==> config.mk <==
export PLATFORM = ihp-sg13g2
export DESIGN_NAME = index_pending_decoder
export DESIGN_NICKNAME = d
export VERILOG_FILES = /design/src/rtl/pe_pkg.sv /design/src/rtl/bin2onehot.sv /design/src/rtl/index_pending_decoder.sv
export SDC_FILE = /design/constraint.sdc
export NUM_CORES = 1
export LEC_CHECK = 0
export BUFFER_PORTS_ARGS = -buffer_cell sg13g2_buf_2
export CAP_MARGIN = 20
export CORE_AREA = 22 22 88 91
export CTS_BUF_LIST = sg13g2_buf_2
export CTS_CLUSTER_DIAMETER = 100
export DETAILED_ROUTE_END_ITERATION = 8
export DIE_AREA = 0 0 110 113
export GPL_TIMING_DRIVEN = 0
export HOLD_SLACK_MARGIN = 0.12
export PLACE_DENSITY_LB_ADDON = 0.3
export SYNTH_ARGS = -nofsm -noshare
export SYNTH_HDL_FRONTEND = slang
export SYNTH_HIERARCHICAL = 1
export SYNTH_SLANG_ARGS = --single-unit
==> constraint.sdc <==
create_clock -name clk -period 3.63 [get_ports clk]
set_input_delay 1.089 -clock clk [delete_from_list [all_inputs] [get_ports clk]]
set_output_delay 1.089 -clock clk [all_outputs]
set_load 0.02 [all_outputs]
==> src/rtl/pe_pkg.sv <==
// ---------------------------------------------------------------------------
// pe_pkg
//   Shared definitions for the priority-encoder index interface.
//   - DEF_WIDTH / DEF_IDX_BITS / DEF_CNT_W : default block parameters
//   - bin2oh(idx, width)   : one-hot decode of a binary index. It returns
//                            all zeros when idx >= width.
//   - sat_inc(val, cnt_w)  : increments val and saturates at 2**cnt_w-1
//
//   Both helpers work on fixed maximum widths (MAX_WIDTH, MAX_CNT_W).
//   Callers truncate the result to their own parameterised width.
// ---------------------------------------------------------------------------
package pe_pkg;

    localparam int unsigned DEF_WIDTH    = 8;
    localparam int unsigned DEF_IDX_BITS = $clog2(DEF_WIDTH);
    localparam int unsigned DEF_CNT_W    = 8;

    localparam int unsigned MAX_WIDTH = 64;
    localparam int unsigned MAX_CNT_W = 32;

    localparam logic [MAX_WIDTH-1:0] ONE_W = {{(MAX_WIDTH-1){1'b0}}, 1'b1};
    localparam logic [MAX_CNT_W-1:0] ONE_C = {{(MAX_CNT_W-1){1'b0}}, 1'b1};

    function automatic logic [MAX_WIDTH-1:0] bin2oh(input int unsigned idx,
                                                    input int unsigned width);
        logic [MAX_WIDTH-1:0] oh;
        oh = '0;
        if (idx < width) begin
            oh = ONE_W << idx;
        end
        return oh;
    endfunction

    function automatic logic [MAX_CNT_W-1:0] sat_inc(input logic [MAX_CNT_W-1:0] val,
                                                     input int unsigned cnt_w);
        logic [MAX_CNT_W-1:0] max_val;
        if (cnt_w >= MAX_CNT_W) begin
            max_val = '1;
        end else begin
            max_val = (ONE_C << cnt_w) - ONE_C;
        end
        return (val >= max_val) ? max_val : val + ONE_C;
    endfunction

endpackage

==> src/rtl/bin2onehot.sv <==
// ---------------------------------------------------------------------------
// bin2onehot
//   Purely combinational binary-to-one-hot decoder. It is the structural
//   inverse of the priority encoder that feeds this interface.
//   Ports:
//     idx_i       in   IDX_BITS  binary index
//     oh_o        out  WIDTH     one-hot decode, zero when out of range
//     in_range_o  out  1         idx_i < WIDTH
// ---------------------------------------------------------------------------
module bin2onehot
    import pe_pkg::*;
#(
    parameter int unsigned WIDTH    = DEF_WIDTH,
    parameter int unsigned IDX_BITS = $clog2(WIDTH)
) (
    input  logic [IDX_BITS-1:0] idx_i,
    output logic [WIDTH-1:0]    oh_o,
    output logic                in_range_o
);

    assign oh_o       = WIDTH'(bin2oh(32'(idx_i), WIDTH));
    // In-range can only be false when WIDTH is not a power of two.
    assign in_range_o = (32'(idx_i) < WIDTH);

endmodule

==> src/rtl/index_pending_decoder.sv <==
// ---------------------------------------------------------------------------
// index_pending_decoder
//   Receiving end of an index+valid interface. Each accepted index is
//   decoded to a one-hot event, and the event is ORed into a sticky pending
//   vector. The vector holds the bits until the consumer clears them with
//   clr_mask. An event whose bit is already pending (and is not being cleared
//   in the same cycle) is counted as a drop in a saturating counter.
//
//   Handshake: an event transfers on a rising clk edge when in_valid and
//   in_ready are both high. in_ready depends only on the pending register,
//   never on in_valid. While in_ready is low, the source keeps in_valid and
//   in_idx stable until the transfer happens.
//
//   Ports:
//     clk, rst_n    clock (rising edge), asynchronous active-low reset
//     in_valid/in_idx/in_ready   index event handshake
//     clr_mask      per-bit pending clear, sampled every clk
//     clr_cnt       synchronous drop counter clear
//     evt_valid     one-cycle pulse, the cycle after an accept
//     evt_onehot    decoded one-hot of the last accept (zero if out of range)
//     pending       sticky pending vector
//     pending_any   OR of pending
//     drop_cnt      saturating collision count (CNT_W <= 32)
//     err_range     sticky out-of-range index flag
// ---------------------------------------------------------------------------
module index_pending_decoder
    import pe_pkg::*;
#(
    parameter int unsigned WIDTH    = DEF_WIDTH,
    parameter int unsigned IDX_BITS = $clog2(WIDTH),
    parameter int unsigned CNT_W    = DEF_CNT_W
) (
    input  logic                clk,
    input  logic                rst_n,
    input  logic                in_valid,
    input  logic [IDX_BITS-1:0] in_idx,
    output logic                in_ready,
    input  logic [WIDTH-1:0]    clr_mask,
    input  logic                clr_cnt,
    output logic                evt_valid,
    output logic [WIDTH-1:0]    evt_onehot,
    output logic [WIDTH-1:0]    pending,
    output logic                pending_any,
    output logic [CNT_W-1:0]    drop_cnt,
    output logic                err_range
);

    logic [WIDTH-1:0] pending_q, pending_d;
    logic [WIDTH-1:0] evt_onehot_q, evt_onehot_d;
    logic             evt_valid_q, evt_valid_d;
    logic             err_range_q, err_range_d;
    logic [CNT_W-1:0] drop_cnt_q, drop_cnt_d;

    logic [WIDTH-1:0] dec_oh;
    logic             dec_in_range;
    logic             accept;
    logic             collision;

    bin2onehot #(
        .WIDTH    (WIDTH),
        .IDX_BITS (IDX_BITS)
    ) u_bin2onehot (
        .idx_i      (in_idx),
        .oh_o       (dec_oh),
        .in_range_o (dec_in_range)
    );

    // Full means every bit is set. Clearing a bit only changes pending_q at the
    // next edge, so in_ready rises one cycle after the clear.
    assign in_ready    = ~&pending_q;
    assign pending_any = |pending_q;
    assign accept      = in_valid & in_ready;

    // A bit that is cleared in the same cycle is not a collision, because the
    // new event simply re-arms it.
    assign collision = accept & dec_in_range & (|(pending_q & ~clr_mask & dec_oh));

    always_comb begin
        // Set wins over a same-cycle clear of the same bit.
        pending_d    = (pending_q & ~clr_mask) | (accept ? dec_oh : '0);
        evt_valid_d  = accept;
        evt_onehot_d = accept ? dec_oh : '0;
        err_range_d  = err_range_q | (accept & ~dec_in_range);
        if (clr_cnt) begin
            drop_cnt_d = '0;
        end else if (collision) begin
            drop_cnt_d = CNT_W'(sat_inc(MAX_CNT_W'(drop_cnt_q), CNT_W));
        end else begin
            drop_cnt_d = drop_cnt_q;
        end
    end

    always_ff @(posedge clk or negedge rst_n) begin
        if (!rst_n) begin
            pending_q    <= '0;
            evt_onehot_q <= '0;
            evt_valid_q  <= 1'b0;
            err_range_q  <= 1'b0;
            drop_cnt_q   <= '0;
        end else begin
            pending_q    <= pending_d;
            evt_onehot_q <= evt_onehot_d;
            evt_valid_q  <= evt_valid_d;
            err_range_q  <= err_range_d;
            drop_cnt_q   <= drop_cnt_d;
        end
    end

    assign pending    = pending_q;
    assign evt_valid  = evt_valid_q;
    assign evt_onehot = evt_onehot_q;
    assign err_range  = err_range_q;
    assign drop_cnt   = drop_cnt_q;

endmodule

After elaboration in Yosys (flattened, before gate mapping)
Cells that the tools add are included.
{"block": "word_totals", "word_cells": 22, "inputBits": 15, "ff_bits": 25}
{"block": "classes", "n_reduce_logical": 5, "n_bitwise": 6, "n_addsub": 1, "n_shift": 1, "magnitude_cmp": 1, "n_mux": 4}
{"cell": "$mux 8", "count": 4}
{"cell": "$and 8x8->8", "count": 2}
{"cell": "$reduce_or 8->1", "count": 2}
{"cell": "$add 8x1->8 const B", "count": 1}
{"cell": "$ge 8x8->1 const B", "count": 1}
{"cell": "$not 8->8", "count": 1}
{"cell": "$or 8x8->8", "count": 1}
{"cell": "$reduce_and 8->1", "count": 1}
{"cell": "$shl 1x3->8 const A", "count": 1}
{"cell": "$and 1x1->1", "count": 2}
{"cell": "$reduce_bool 2->1", "count": 1}
{"cell": "$logic_not 1->1", "count": 1}

Longest topological paths before layout
Gate-level depths: netlist of the first run.
{"block": "logic_depth", "depth_word": 7, "mapped_depth": 7, "ltp_nobuf": 6}

Cells and area by module
Netlist of the first run, hierarchy kept.
{"module": "index_pending_decoder", "cells_per_inst": 115, "n_inst": 1, "seq_area_each_um2": 1273.7, "area_per_inst_um2": 2160.8}
{"module": "bin2onehot", "cells_per_inst": 14, "n_inst": 1, "seq_area_each_um2": 0.0, "area_per_inst_um2": 121.6}

Worst setup path after synthesis of the first run
OpenSTA, ideal clock, no wires.
{"block": "synth_timing", "path_type": "input-to-reg", "from": "input in_idx[1]", "to": "register drop_cnt_q[6], in the netlist drop_cnt[6]", "cell_stages": 7, "t_arrival_ns": 1.853, "setup_slack_ns": 1.655, "cell_sequence": "nor2b_2 > and2_1 > a22oi_1 > nand4_1 > buf_1 > a21oi_1 > nor2b_1"}
{"block": "synth_via", "elab_chain_len": 5}
{"element": "start, declared", "line": "index_pending_decoder.sv:36", "source": "input logic [IDX_BITS-1:0] in_idx,"}
{"element": "$shl 1x3->8", "line": "pe_pkg.sv:29", "source": "oh = ONE_W << idx;"}
{"element": "net dec_oh[6]", "line": "index_pending_decoder.sv:54", "source": "logic [WIDTH-1:0] dec_oh;"}
{"element": "$and 8x8->8", "line": "index_pending_decoder.sv:76", "source": "assign collision = accept & dec_in_range & (|(pending_q & ~clr_mask & dec_oh));"}
{"element": "$reduce_or 8->1", "line": "index_pending_decoder.sv:76"}
{"element": "$and 1x1->1", "line": "index_pending_decoder.sv:76"}
{"element": "$reduce_bool 2->1 (no line)"}
{"element": "end signal, assigned", "line": "index_pending_decoder.sv:105", "source": "drop_cnt_q <= drop_cnt_d;"}
{"element": "end, declared", "line": "index_pending_decoder.sv:52", "source": "logic [CNT_W-1:0] drop_cnt_q, drop_cnt_d;"}
The timed path passes the listed nets, and every way through them passes these cells.
A chain may end at the register's enable or synchronous reset.

Final worst setup path of the first run
Same ends and word-level chain as after synthesis.

==> results_tabular.tex, run 1 <==
\begin{tabular}{lr}
\hline
Metric & Value \\
\hline
\multicolumn{2}{l}{\textbf{Yosys}} \\
\quad Per-instance average area after synthesis & 17.69 um\^{}2 \\
\quad Portion of the post-synthesis area used by sequential elements & 55.81\% \\
\quad Synth Warn \# & 4 \\
\quad Net count after synthesis & 144 \\
\quad Area of the mapped netlist & 2283 um\^{}2 \\
\quad Count of different cell masters after synthesis & 26 \\
\quad Number of synthesized register bits & 26 \\
\quad Number of instances in the synthesized netlist & 129 \\
\multicolumn{2}{l}{\textbf{Floorplan}} \\
\quad Number of core rows & 18 \\
\quad Chip Width & 110 um \\
\quad Total core area & 4474 um\^{}2 \\
\quad Initial cell density of the core & 51.01\% \\
\quad Total number of tap cells & 0 \\
\quad Die outline area & 12430 um\^{}2 \\
\quad Vertical die dimension & 113 um \\
\quad Top-level I/O count & 43 \\
\multicolumn{2}{l}{\textbf{STA}} \\
\quad Fin crit period & roughly 2200 ps \\
\quad Unrepaired setup endpoints after global routing & false \\
\quad Max-fanout violation count & 0 \\
\quad Achievable frequency & 456.7 MHz \\
\quad Slew headroom & 85.24\% \\
\quad Final Hold Viols & 0 \\
\quad Share of the clock period used by the worst path & 60.32\% \\
\quad Max-slew violation count & 0 \\
\quad Final number of setup-violating endpoints & 0 \\
\quad Final hold slack & about 290 ps \\
\quad Clock skew after layout & around 9.6 ps \\
\quad Total Negative Setup Slacks & 0 ps \\
\quad Least setup slack across all paths after layout & 1440 ps \\
\quad Pin slew with the least headroom to its limit & 370.1 ps \\
\multicolumn{2}{l}{\textbf{Worst setup path}} \\
\quad Critical Setup Path Class & in2reg \\
\quad Series of cell instances along the critical path & buf\_2 -> nor2b\_2 -> and2\_1 -> a22oi\_1 -> nand4\_1 -> buf\_1 -> buf\_1 -> a21oi\_1 -> nor2b\_1 \\
\quad Delay-heaviest family, CP & simple AND/OR/NAND/NOR gates \\
\quad Critical-path maximum fanout & 8 \\
\quad Count of buffering cells on the critical path with inverters included & 3 \\
\quad Reg-to-reg slack, setup & about 2000 ps \\
\quad Critical path endpoint category & flip-flop \\
\quad Critical Path Start Type & primary input \\
\quad CP most frequent cell & sg13g2\_buf\_1 \\
\quad Endpoint arrival time on the critical path & between 2000 and 2500 ps \\
\quad Endpoint required time on the critical path & approximately 3700 ps \\
\quad Largest stage delay on the critical path & $\sim$310 ps \\
\quad CP max-delay cell & sg13g2\_nand4\_1 \\
\multicolumn{2}{l}{\textbf{Routing}} \\
\quad Routed length on Metal2 & roughly 2500 um \\
\quad Via count normalized by instance count & 6.081 \\
\quad WL Metal4 & 134 um \\
\quad First-pass iteration count of the detailed router & 4 \\
\quad Wire length per cell after detailed routing & about 26 um \\
\quad Residual DRC count & 0 \\
\quad Number of nets still failing antenna checks after routing & 0 \\
\quad Detail Route Metal3 WL & 2176 um \\
\quad Post-Route WL & 4834 um \\
\quad Via count & 1131 \\
\quad Iter 0 DRT Violations & 88 \\
\multicolumn{2}{l}{\textbf{Global route}} \\
\quad Sum of overflow across all layers after global routing & 0 \\
\quad Largest net degree at the start of global routing & 11 \\
\quad Number of antenna violations at the first check in global routing & 0 \\
\quad Vias in the first global route & 1185 \\
\quad Tot GR Track Use & between 5 and 6\% \\
\quad Wire length of the first global-routing pass & 7646 um \\
\multicolumn{2}{l}{\textbf{Placed design}} \\
\quad Placed instance area & 2720 um\^{}2 \\
\quad RePlAce Congestion & roughly 0.54 \\
\quad HPWL Detailed & 3907 um \\
\quad Placed cell count & 179 \\
\quad Setup Slack @ Placement & 1271 ps \\
\quad Number of buffers added on ports & 41 \\
\multicolumn{2}{l}{\textbf{Clock network}} \\
\quad TritonCTS clock tree & built \\
\quad Number of post-CTS setup repair buffers & 0 \\
\quad Clk sinks & 26 \\
\quad Clock Tree Buf Depth & 2 \\
\quad Root buffer cell & sg13g2\_buf\_2 \\
\quad Clock-pin transition on the worst setup and hold timing paths & 70 ps \\
\quad Number of gates given a new drive strength after cts & 0 \\
\quad Number of hold buffers added after cts & 0 \\
\quad H-tree levels & 2 \\
\quad Clock Latency Late Sink & 210 ps \\
\quad CTS Buf Count & 5 \\
\multicolumn{2}{l}{\textbf{Finish}} \\
\quad Number of nets in the final layout & roughly 200 \\
\quad Final design instance area without fill & 2776 um\^{}2 \\
\quad Synthesis-to-finish area growth & 21.62\% \\
\quad Layout filler cell count & 248 \\
\quad Fraction of layout cells with a size suffix above 1 & 30.65\% \\
\quad Number of diodes & 0 \\
\quad Count of placed standard cells in the final layout, fillers left out & 186 \\
\quad Final standard cell utilization of the core & 62.04\% \\
\multicolumn{2}{l}{\textbf{Pwr}} \\
\quad Worst VDD drop & approximately 0.76 mV \\
\quad Total Power Consumption & between 0.5 and 0.6 mW \\
\quad Total power per unit cell area & 190.0 nW/um\^{}2 \\
\quad Static power due to leakage & $\sim$120 nW \\
\multicolumn{2}{l}{\textbf{Outcome}} \\
\quad Outcome & finished clean \\
\multicolumn{2}{l}{\textbf{Worst hold path}} \\
\quad Type of the worst min-delay path & reg2reg \\
\multicolumn{2}{l}{\textbf{Job}} \\
\quad Number of maximum-capacitance constraint violations & 0 \\
\hline
\end{tabular}
==> final timing paths <==
check                                     start                       to  cells after the start
setup / recovery                      in_idx[1]  drop_cnt[6]$_DFFE_PN0P_                      9
hold / removal              err_range$_DFF_PN0_      err_range$_DFF_PN0_                      2
setup reg to reg           pending[1]$_DFF_PN0_     pending[5]$_DFF_PN0_                      8
hold reg to reg             err_range$_DFF_PN0_      err_range$_DFF_PN0_                      2
max in group asynchronous                 rst_n  drop_cnt[5]$_DFFE_PN0P_                      3
min in group asynchronous                 rst_n      evt_valid$_DFF_PN0_                      3
==> sequential cells by signal (all words and copies together) (netlist names) <==
register and cells:
drop_cnt 8, pending 8, err_range 1, evt_valid 1, evt_onehot 8
==> synthesized netlist by cell type <==
library cell     count  share of area, %
sg13g2_and4_1        1              0.64
sg13g2_a221oi_1      5               3.2
sg13g2_tiehi         1              0.32
sg13g2_or2_2         1              0.48
sg13g2_mux2_1        1              0.79
sg13g2_and3_1        3               1.7
sg13g2_nor2b_1      10               4.0
sg13g2_nor4_1        4               1.9
sg13g2_nor2_1        3              0.95
sg13g2_nor2b_2       2               1.1
sg13g2_a22oi_1       4               1.9
sg13g2_inv_1         9               2.1
sg13g2_buf_1         4               1.3
sg13g2_buf_8         1               1.0
sg13g2_nor3_1        3               1.2
sg13g2_a21oi_1       3               1.2
sg13g2_nand3_1       4               1.6
sg13g2_inv_4         1              0.48
sg13g2_and2_2        4               1.9
sg13g2_and2_1       11               4.4
sg13g2_and4_2        2               1.4
sg13g2_nand4_1       9               4.3
sg13g2_or2_1         9               3.6
sg13g2_dfrbpq_1     26                56
sg13g2_nand2_1       5               1.6
sg13g2_o21ai_1       3               1.2
==> area by class of cell <==
class / count / area, um^2 / area share, %
buffer: 5 / 52.62 / 1.895
clock buffer: 5 / 45.36 / 1.634
clock inverter: 2 / 10.89 / 0.3922
inverter: 10 / 59.88 / 2.157
multi-input combinational: 87 / 889.1 / 32.03
sequential: 26 / 1274 / 45.88
tie: 1 / 7.258 / 0.2614
timing repair buffer: 50 / 437.3 / 15.75
==> cell families (layout without fill, tap and decap cells) <==
group / Yosys count / after routing / share of synthesized area (%)
AND/OR/NAND/NOR: 71 / 71 / 30.69
AO/OA/AOI/OAI: 15 / 15 / 7.466
flip-flops: 26 / 26 / 55.81
multiplexers: 1 / 1 / 0.7950
other: 1 / 1 / 0.3180
buffers and inverters: 15 / 72 / 4.929
==> cell usage in the layout (no fill, tap or decap) <==
| master | Yosys | routed |
|---|---|---|
| sg13g2_buf_2 | 0 | 46 |
| sg13g2_inv_1 | 9 | 11 |
| sg13g2_or2_1 | 9 | 9 |
| sg13g2_and2_1 | 11 | 11 |
| sg13g2_and4_1 | 1 | 1 |
| sg13g2_and4_2 | 2 | 2 |
| sg13g2_and2_2 | 4 | 4 |
| sg13g2_nand4_1 | 9 | 9 |
| sg13g2_nor2_1 | 3 | 3 |
| sg13g2_nand2_1 | 5 | 5 |
| sg13g2_nand3_1 | 4 | 4 |
| sg13g2_nor2b_2 | 2 | 2 |
| sg13g2_and3_1 | 3 | 3 |
| sg13g2_a22oi_1 | 4 | 4 |
| sg13g2_buf_8 | 1 | 1 |
| sg13g2_o21ai_1 | 3 | 3 |
| sg13g2_buf_1 | 4 | 13 |
| sg13g2_nor2b_1 | 10 | 10 |
| sg13g2_or2_2 | 1 | 1 |
| sg13g2_mux2_1 | 1 | 1 |
| sg13g2_nor3_1 | 3 | 3 |
| sg13g2_dfrbpq_1 | 26 | 26 |
| sg13g2_a221oi_1 | 5 | 5 |
| sg13g2_a21oi_1 | 3 | 3 |
| sg13g2_tiehi | 1 | 1 |
| sg13g2_inv_4 | 1 | 1 |
| sg13g2_nor4_1 | 4 | 4 |
==> power breakdown <==
| group | total, mW | switching [mW] | internal, mW |
|---|---|---|---|
| Sequential | 0.394 | 0.00349 | 0.390 |
| Clock | 0.0888 | 0.0592 | 0.0294 |
| Combinational | 0.0450 | 0.0256 | 0.0194 |
==> metal layers <==
layer	global-route usage [%]	share of wire, %
Metal5	0	0
Metal4	0	2.8
Metal3	8.758	45
Metal2	15.17	52
==> tightest hold or removal path: stages (launching register included) <==
cell             delay [ps]
sg13g2_dfrbpq_1         190
sg13g2_inv_1             30
sg13g2_o21ai_1           40
Power figures use the tool's default switching activity.
==> inputs of run 2 (changes only) <==
--- a/config.mk
+++ b/config.mk
@@ -5,13 +5,14 @@
 export SDC_FILE = /design/constraint.sdc
 export NUM_CORES = 1
 export LEC_CHECK = 0
+export ABC_AREA = 1
 export BUFFER_PORTS_ARGS = -buffer_cell sg13g2_buf_2
 export CAP_MARGIN = 20
-export CORE_AREA = 22 22 88 91
+export CORE_AREA = 22 22 94 97
 export CTS_BUF_LIST = sg13g2_buf_2
 export CTS_CLUSTER_DIAMETER = 100
 export DETAILED_ROUTE_END_ITERATION = 8
-export DIE_AREA = 0 0 110 113
+export DIE_AREA = 0 0 116 119
 export GPL_TIMING_DRIVEN = 0
 export HOLD_SLACK_MARGIN = 0.12
 export PLACE_DENSITY_LB_ADDON = 0.3
==> constraint.sdc (replaced) <==
create_clock -name clk -period 1.95 [get_ports clk]
set_input_delay 0.585 -clock clk [delete_from_list [all_inputs] [get_ports clk]]
set_output_delay 0.585 -clock clk [all_outputs]
set_load 0.02 [all_outputs]
==> run 2 against run 1 <==
Effect of this change:
- critical path depth grew 2
- synthesized area increased by 4.3%
- combinational power up 77%
- sequential power grew 87%
- die area up 11%
- design area increased by 3.6%
- synthesized cell count increased by 17%
- clock power up 84%
- non-clock buffer count shrank 4
- worst setup slack lost 970 ps
- core utilization is 6.1 points lower
- global-route usage is 0.84 points lower
- largest power group unchanged
==> results_tabular.tex, run 2 <==
\begin{tabular}{lr}
\hline
Metric & Value \\
\hline
\multicolumn{2}{l}{\textbf{Outcome}} \\
\quad Outcome & finished clean \\
\multicolumn{2}{l}{\textbf{Routing}} \\
\quad Via count normalized by instance count & 5.197 (-15\%) \\
\quad Post-Route WL & 4646 um (-3.9\%) \\
\quad Residual DRC count & 0 (unchanged) \\
\quad Number of nets still failing antenna checks after routing & 0 (unchanged) \\
\quad Via count & 1081 (-4.4\%) \\
\quad Wire length per cell after detailed routing & 22.34 um (-14\%) \\
\quad First-pass iteration count of the detailed router & 4 (unchanged) \\
\quad Iter 0 DRT Violations & 41 (-53\%) \\
\multicolumn{2}{l}{\textbf{Clock network}} \\
\quad Root buffer cell & sg13g2\_buf\_2 \\
\quad Clock Tree Buf Depth & 2 (unchanged) \\
\quad TritonCTS clock tree & built \\
\quad Clock-pin transition on the worst setup and hold timing paths & 80 ps (about the same) \\
\quad Number of hold buffers added after cts & 0 (unchanged) \\
\quad Clock Latency Late Sink & 210 ps (about the same) \\
\quad Number of gates given a new drive strength after cts & 0 (unchanged) \\
\quad Number of post-CTS setup repair buffers & 0 (unchanged) \\
\quad Clk sinks & 26 (unchanged) \\
\quad H-tree levels & 2 (unchanged) \\
\quad CTS Buf Count & 5 (unchanged) \\
\multicolumn{2}{l}{\textbf{Yosys}} \\
\quad Most frequently used flop master after synthesis & sg13g2\_dfrbpq\_1 \\
\quad Count of different cell masters after synthesis & 20 (-23\%) \\
\quad Area of the mapped netlist & 2380 um\^{}2 (+4.3\%) \\
\quad Synth Warn \# & 4 (unchanged) \\
\quad Cell types occupying the most area after synthesis & sg13g2\_dfrbpq\_1 (54\%), sg13g2\_nand2\_1 (11\%), sg13g2\_nand3\_1 (6.9\%), sg13g2\_a21o\_1 (4.8\%), sg13g2\_inv\_1 (3.4\%) \\
\quad Largest area contributor in the netlist & sg13g2\_dfrbpq\_1 \\
\quad Most numerous cell in the Yosys netlist & sg13g2\_nand2\_1 \\
\quad Area fraction of the dominant cell type after synthesis & 53.51\% (-2.3 points) \\
\quad Most instantiated cells after synthesis & sg13g2\_nand2\_1 (35), sg13g2\_dfrbpq\_1 (26), sg13g2\_nand3\_1 (18), sg13g2\_inv\_1 (15), sg13g2\_a21o\_1 (9) \\
\quad Net count after synthesis & 166 (+15\%) \\
\quad Number of synthesized register bits & 26 (unchanged) \\
\quad Per-instance average area after synthesis & 15.76 um\^{}2 (-11\%) \\
\quad Number of instances in the synthesized netlist & 151 (+17\%) \\
\quad Portion of the post-synthesis area used by sequential elements & 53.51\% (-2.3 points) \\
\multicolumn{2}{l}{\textbf{Global route}} \\
\quad Tot GR Track Use & 4.901\% (-0.84 points) \\
\quad Sum of overflow across all layers after global routing & 0 (unchanged) \\
\quad Vias in the first global route & 1122 (-5.3\%) \\
\quad Wire length of the first global-routing pass & 7336 um (-4.1\%) \\
\quad Largest net degree at the start of global routing & 9 (-2) \\
\quad Number of antenna violations at the first check in global routing & 0 (unchanged) \\
\multicolumn{2}{l}{\textbf{STA}} \\
\quad Max-slew violation count & 0 (unchanged) \\
\quad Slew headroom & 87.50\% (+2.3 points) \\
\quad Achievable frequency & about 680 MHz \\
\quad Max-fanout violation count & 0 (unchanged) \\
\quad Final number of setup-violating endpoints & 0 (unchanged) \\
\quad Fin crit period & 1477 ps \\
\quad Final Hold Viols & 0 (unchanged) \\
\quad Share of the clock period used by the worst path & 75.74\% \\
\quad Unrepaired setup endpoints after global routing & false \\
\quad Clock skew after layout & 6.473 ps (-3.135 ps) \\
\quad Pin slew with the least headroom to its limit & 313.5 ps (-56.64 ps) \\
\quad Total Negative Setup Slacks & 0 ps (unchanged) \\
\multicolumn{2}{l}{\textbf{Worst setup path}} \\
\quad Critical Setup Path Class & in2reg \\
\quad Endpoint required time on the critical path & 2050 ps (-1660 ps) \\
\quad Terminus of the critical flop-to-flop path & drop\_cnt[2]\$\_DFFE\_PN0P\_ \\
\quad Launch instance of the worst register-to-register path & drop\_cnt[0]\$\_DFFE\_PN0P\_ \\
\quad Timing startpoint of the critical path & in\_idx[1] \\
\quad Endpoint arrival time on the critical path & 1570 ps (-700 ps) \\
\quad Reg-to-reg slack, setup & 750 ps (-1290 ps) \\
\quad Critical-path maximum fanout & 8 (unchanged) \\
\quad Critical Path Start Type & primary input \\
\quad Worst setup path end & drop\_cnt[2]\$\_DFFE\_PN0P\_ \\
\quad Critical path endpoint category & flip-flop \\
\quad Cell count of the worst reg-to-reg path & 6 (-2) \\
\multicolumn{2}{l}{\textbf{Placed design}} \\
\quad HPWL Detailed & 3876 um (-0.79\%) \\
\quad Number of buffers added on ports & 42 (+2.4\%) \\
\quad Placed instance area & 2820 um\^{}2 (+3.7\%) \\
\quad RePlAce Congestion & 0.5330 (-1.3\%) \\
\multicolumn{2}{l}{\textbf{Pwr}} \\
\quad Total power per unit cell area & 339.7 nW/um\^{}2 (+79\%) \\
\quad Static power due to leakage & 150.2 nW (+27\%) \\
\quad Worst VDD drop & 3.276 mV (+330\%) \\
\quad Total Power Consumption & 0.9769 mW (+85\%) \\
\multicolumn{2}{l}{\textbf{Finish}} \\
\quad Fraction of layout cells with a size suffix above 1 & 31.73\% (+1.1 points) \\
\quad Number of nets in the final layout & 223 (+11\%) \\
\quad Commonest non-fill, non-tap cell in the layout & sg13g2\_buf\_2 \\
\quad Commonest cells after routing, fill and taps aside & sg13g2\_buf\_2 (47), sg13g2\_nand2\_1 (35), sg13g2\_dfrbpq\_1 (26) \\
\quad Number of diodes & 0 (unchanged) \\
\quad Final design instance area without fill & 2876 um\^{}2 (+3.6\%) \\
\quad Synthesis-to-finish area growth & 20.81\% \\
\multicolumn{2}{l}{\textbf{Floorplan}} \\
\quad Vertical die dimension & 119 um (+5.3\%) \\
\quad Total number of tap cells & 0 (unchanged) \\
\quad Total core area & 5137 um\^{}2 (+15\%) \\
\quad Top-level I/O count & 43 (unchanged) \\
\quad Die outline area & 13800 um\^{}2 (+11\%) \\
\quad Number of core rows & 19 (+1) \\
\quad Chip Width & 116 um (+5.5\%) \\
\quad Initial cell density of the core & 46.34\% (-4.7 points) \\
\multicolumn{2}{l}{\textbf{Worst hold path}} \\
\quad Type of the worst min-delay path & reg2reg \\
\multicolumn{2}{l}{\textbf{Job}} \\
\quad Number of maximum-capacitance constraint violations & 0 (unchanged) \\
\hline
\end{tabular}
## run 2: cell types whose count changed after synthesis, sizes merged, moves of 5 or more
cell    before  now
or2         10    0
inv         10   19
nor2         3   10
nand2        5   42
and2        15    0
a221oi       5    0
nand4        9    1
nand3        4   18
a21o         0    9
## run 2: critical path: stages
cell and delay, ps:
sg13g2_buf_2 110, sg13g2_nor3_1 160, sg13g2_nand3_1 110, sg13g2_nand2_1 50, sg13g2_nor2_1 40, sg13g2_nand2_1 50
sg13g2_nand2_2 50, sg13g2_buf_1 140, sg13g2_nor2_2 150, sg13g2_nand2_1 90, sg13g2_nand2_1 40
## run 2: report_power, final
part           switching [mW]  total (mW)  internal, mW
logic                  0.0468      0.0795        0.0327
registers             0.00797       0.735         0.727
clock network           0.108       0.163        0.0547
## run 2: cell families (layout without fill, tap and decap cells)
| kind of cell | Yosys count | in the layout | synth area share [%] |
|---|---|---|---|
| compound gates | 10 | 10 | 5.183 |
| other cells | 1 | 1 | 0.3049 |
| flops | 26 | 26 | 53.51 |
| xor+xnor | 4 | 4 | 2.439 |
| simple gates | 90 | 90 | 33.46 |
| buf+inv | 20 | 77 | 5.107 |
## run 2: final cells by class
type                    count  area, um^2
fillers                   312        2261
flip-flops and latches     26        1274
multi-input cells         104       978.0
repair buffers             50       439.1
inverters                  19       114.3
clock buffers               5       45.36
clock inverters             2       10.89
plain buffers               1       7.258
tie cells                   1       7.258
## run 2: routing by layer
layer / routed length (um) / global-route usage, % / share of wire, % / up-vias
Metal1: - / - / - / 619
Metal2: 2635 / 12.65 / 57 / 449
Metal3: 1973 / 7.659 / 42 / 13
Metal4: 37 / 0 / 0.80 / 0
Metal5: 0 / 0 / 0 / -
## run 2: how the worst min path moves through the flow
stage / startpoint / endpoint / cells past startpoint
2_1_floorplan: err_range$_DFF_PN0_ / err_range$_DFF_PN0_ / 1
3_3_place_gp: err_range$_DFF_PN0_ / err_range$_DFF_PN0_ / 1
3_5_place_dp: err_range$_DFF_PN0_ / err_range$_DFF_PN0_ / 1
4_1_cts: err_range$_DFF_PN0_ / err_range$_DFF_PN0_ / 1
5_1_grt: err_range$_DFF_PN0_ / err_range$_DFF_PN0_ / 1
6_report: err_range$_DFF_PN0_ / err_range$_DFF_PN0_ / 1
## run 2: through the flow
step	setup WS (ps)	hold WS [ps]	utilization, %	instances
floorplan	609.3	327.6	-	151
global placement	324.6	274.3	53.76	193
detailed placement	257.0	279.4	54.89	201
CTS	485.1	299.4	55.99	208
global route	369.1	317.0	55.99	208
finish	473.1	293.6	55.99	208
==> inputs of run 3 (changes only) <==
--- a/config.mk
+++ b/config.mk
@@ -5,14 +5,14 @@
 export SDC_FILE = /design/constraint.sdc
 export NUM_CORES = 1
 export LEC_CHECK = 0
-export ABC_AREA = 1
+export ABC_AREA = 0
 export BUFFER_PORTS_ARGS = -buffer_cell sg13g2_buf_2
 export CAP_MARGIN = 20
-export CORE_AREA = 22 22 94 97
+export CORE_AREA = 22 22 89 92
 export CTS_BUF_LIST = sg13g2_buf_2
 export CTS_CLUSTER_DIAMETER = 100
 export DETAILED_ROUTE_END_ITERATION = 8
-export DIE_AREA = 0 0 116 119
+export DIE_AREA = 0 0 111 114
 export GPL_TIMING_DRIVEN = 0
 export HOLD_SLACK_MARGIN = 0.12
 export PLACE_DENSITY_LB_ADDON = 0.3
==> constraint.sdc (replaced) <==
create_clock -name clk -period 1.4 [get_ports clk]
set_input_delay 0.42 -clock clk [delete_from_list [all_inputs] [get_ports clk]]
set_output_delay 0.42 -clock clk [all_outputs]
set_load 0.02 [all_outputs]
==> run 3 against run 2 <==
Effect of this change:
- non-clock buffer count increased by 9
- critical path depth decreased by 2
- cell count decreased by 8.2%
- hold slack improved by 10 ps
- largest power group unchanged
==> results_tabular.tex, run 3 (synthesis gave the netlist of run 1 again) <==
\begin{tabular}{lr}
\hline
Metric & Value \\
\hline
\multicolumn{2}{l}{\textbf{Outcome}} \\
\quad Outcome & finished clean \\
\multicolumn{2}{l}{\textbf{Worst setup path}} \\
\quad Terminus of the critical flop-to-flop path & pending[4]\$\_DFF\_PN0\_ \\
\quad Reg-to-reg slack, setup & 80 ps (-670 ps) \\
\quad Worst setup path end & drop\_cnt[1]\$\_DFFE\_PN0P\_ \\
\quad Launch instance of the worst register-to-register path & pending[2]\$\_DFF\_PN0\_ \\
\quad Endpoint arrival time on the critical path & 1440 ps (-130 ps) \\
\quad Timing startpoint of the critical path & in\_idx[0] \\
\quad Endpoint required time on the critical path & 1490 ps (-560 ps) \\
\quad Critical Setup Path Class & in2reg \\
\quad Cell count of the worst reg-to-reg path & 9 (+3) \\
\quad Critical Path Start Type & primary input \\
\quad Critical path endpoint category & flip-flop \\
\quad Critical-path maximum fanout & 5 (-3) \\
\multicolumn{2}{l}{\textbf{Finish}} \\
\quad Fraction of layout cells with a size suffix above 1 & 34.55\% (+2.8 points) \\
\quad Commonest cells after routing, fill and taps aside & sg13g2\_buf\_2 (50), sg13g2\_dfrbpq\_1 (23), sg13g2\_buf\_1 (13) \\
\quad Synthesis-to-finish area growth & 24.80\% \\
\quad Commonest non-fill, non-tap cell in the layout & sg13g2\_buf\_2 \\
\quad Number of nets in the final layout & 206 (-7.6\%) \\
\quad Number of diodes & 0 (unchanged) \\
\multicolumn{2}{l}{\textbf{Clock network}} \\
\quad CTS Buf Count & 5 (unchanged) \\
\quad Root buffer cell & sg13g2\_buf\_2 \\
\quad Clock-pin transition on the worst setup and hold timing paths & 80 ps (about the same) \\
\quad Number of hold buffers added after cts & 0 (unchanged) \\
\quad H-tree levels & 2 (unchanged) \\
\quad Clk sinks & 26 (unchanged) \\
\quad TritonCTS clock tree & built \\
\quad Clock Tree Buf Depth & 2 (unchanged) \\
\quad Clock Latency Late Sink & 210 ps (about the same) \\
\multicolumn{2}{l}{\textbf{Pwr}} \\
\quad Worst VDD drop & 5.182 mV (+58\%) \\
\quad Static power due to leakage & 120.5 nW (-20\%) \\
\quad Total power per unit cell area & 483.7 nW/um\^{}2 (+42\%) \\
\quad Total Power Consumption & 1.378 mW (+41\%) \\
\multicolumn{2}{l}{\textbf{STA}} \\
\quad Final hold slack & 304.0 ps (+10.42 ps) \\
\quad Achievable frequency & 740.0 MHz \\
\quad Final number of setup-violating endpoints & 0 (unchanged) \\
\quad Share of the clock period used by the worst path & 96.53\% \\
\quad Pin slew with the least headroom to its limit & 240.8 ps (-72.62 ps) \\
\quad Fin crit period & between 1000 and 1500 ps \\
\quad Clock skew after layout & 11.48 ps (+5.012 ps) \\
\quad Total Negative Setup Slacks & 0 ps (unchanged) \\
\quad Max-fanout violation count & 0 (unchanged) \\
\quad Max-slew violation count & 0 (unchanged) \\
\quad Final Hold Viols & 0 (unchanged) \\
\quad Slew headroom & 90.39\% (+2.9 points) \\
\multicolumn{2}{l}{\textbf{Global route}} \\
\quad Sum of overflow across all layers after global routing & 0 (unchanged) \\
\quad Number of antenna violations at the first check in global routing & 0 (unchanged) \\
\quad Vias in the first global route & 1125 (+0.27\%) \\
\quad Tot GR Track Use & 5.507\% (+0.61 points) \\
\quad Largest net degree at the start of global routing & 11 (+2) \\
\quad Wire length of the first global-routing pass & 7408 um (+0.98\%) \\
\multicolumn{2}{l}{\textbf{Routing}} \\
\quad Number of nets still failing antenna checks after routing & 0 (unchanged) \\
\quad Via count & 1172 (+8.4\%) \\
\quad Detail Route Metal3 WL & 2191 um (+11\%) \\
\quad Post-Route WL & 4955 um (+6.7\%) \\
\quad First-pass iteration count of the detailed router & 4 (unchanged) \\
\quad WL Metal4 & 169 um (+360\%) \\
\quad Residual DRC count & 0 (unchanged) \\
\quad Iter 0 DRT Violations & 50 (+22\%) \\
\quad Uppermost layer routed & Metal4 \\
\quad Routed length on Metal2 & 2593 um (-1.6\%) \\
\quad Via count normalized by instance count & 6.136 (+18\%) \\
\quad Wire length per cell after detailed routing & 25.94 um (+16\%) \\
\multicolumn{2}{l}{\textbf{Floorplan}} \\
\quad Die outline area & 12650 um\^{}2 (-8.3\%) \\
\quad Number of core rows & 18 (-1) \\
\quad Vertical die dimension & 114 um (-4.2\%) \\
\quad Total number of tap cells & 0 (unchanged) \\
\quad Total core area & 4540 um\^{}2 (-12\%) \\
\quad Initial cell density of the core & 50.28\% (+3.9 points) \\
\quad Chip Width & 111 um (-4.3\%) \\
\quad Top-level I/O count & 43 (unchanged) \\
\multicolumn{2}{l}{\textbf{Job}} \\
\quad Number of maximum-capacitance constraint violations & 0 (unchanged) \\
\multicolumn{2}{l}{\textbf{Placed design}} \\
\quad Number of buffers added on ports & 41 (-2.4\%) \\
\quad RePlAce Congestion & 0.5523 (+3.6\%) \\
\quad HPWL Detailed & 3900 um (+0.61\%) \\
\multicolumn{2}{l}{\textbf{Worst hold path}} \\
\quad Type of the worst min-delay path & reg2reg \\
\quad Worst Hold Depth & 2 (+1) \\
\hline
\end{tabular}
## run 3: cell count changes in the layout (fill, tap and decap cells not counted), sizes merged, moves of 8 or more
cell,change
nand3,-14
a21o,-9
nand4,+8
inv,-9
buf,+9
nand2,-37
and2,+15
or2,+10
## run 3: area by class of cell
| cell class | count | area, um^2 |
|---|---|---|
| Fill cell | 248 | 1691 |
| Tie cell | 1 | 7.258 |
| Inverter | 10 | 59.88 |
| Clock inverter | 2 | 10.89 |
| Sequential cell | 26 | 1279 |
| Timing Repair Buffer | 55 | 495.3 |
| Multi-Input combinational cell | 87 | 896.3 |
| Clock buffer | 5 | 45.36 |
| Buffer | 5 | 54.43 |
## run 3: metrics by stage
stage                     utilization, %  setup slack [ps]  area (um^2)  std cells
after floorplan                        -             94.01         2283        129
after global placement             58.47            -171.1         2654        170
after CTS                          61.75             18.77         2803        189
after global routing               62.75            -2.661         2849        191
after detailed placement           59.91            -322.8         2720        179
final                              62.75             48.63         2849        191
## run 3: layer usage
metal | track usage, % | vias to the layer above
Metal3 | 8.227 | 46
Metal2 | 14.75 | 531
Metal5 | 0 | -
Metal1 | - | 595
Metal4 | 0 | 0
## run 3: repair_timing
item,4_1_cts,5_1_grt
cloned,0,0
pin swaps,3,7
endpoints found under the hold margin,0,0
endpoints found under the setup margin,16,8
resized for setup,2,8
setup buffers,3,2
## run 3: worst min-delay path by stage
stage | to | start
2_1_floorplan | err_range$_DFF_PN0_ | err_range$_DFF_PN0_
3_3_place_gp | err_range$_DFF_PN0_ | err_range$_DFF_PN0_
3_5_place_dp | err_range$_DFF_PN0_ | err_range$_DFF_PN0_
4_1_cts | err_range$_DFF_PN0_ | err_range$_DFF_PN0_
5_1_grt | err_range$_DFF_PN0_ | err_range$_DFF_PN0_
6_report | err_range$_DFF_PN0_ | err_range$_DFF_PN0_
## run 3: critical path, stage by stage
cell and delay, ps:
sg13g2_buf_2 90, sg13g2_nor2b_2 130, sg13g2_and2_1 100, sg13g2_a22oi_1 80
sg13g2_nand4_1 90, sg13g2_buf_1 90, sg13g2_buf_1 110, sg13g2_nand4_1 170
sg13g2_mux2_1 180
## run 3: power by group
part / internal (mW) / switching, mW
Combinational: 0.0556 / 0.0683
Clock: 0.0763 / 0.156
Sequential: 1.01 / 0.00899
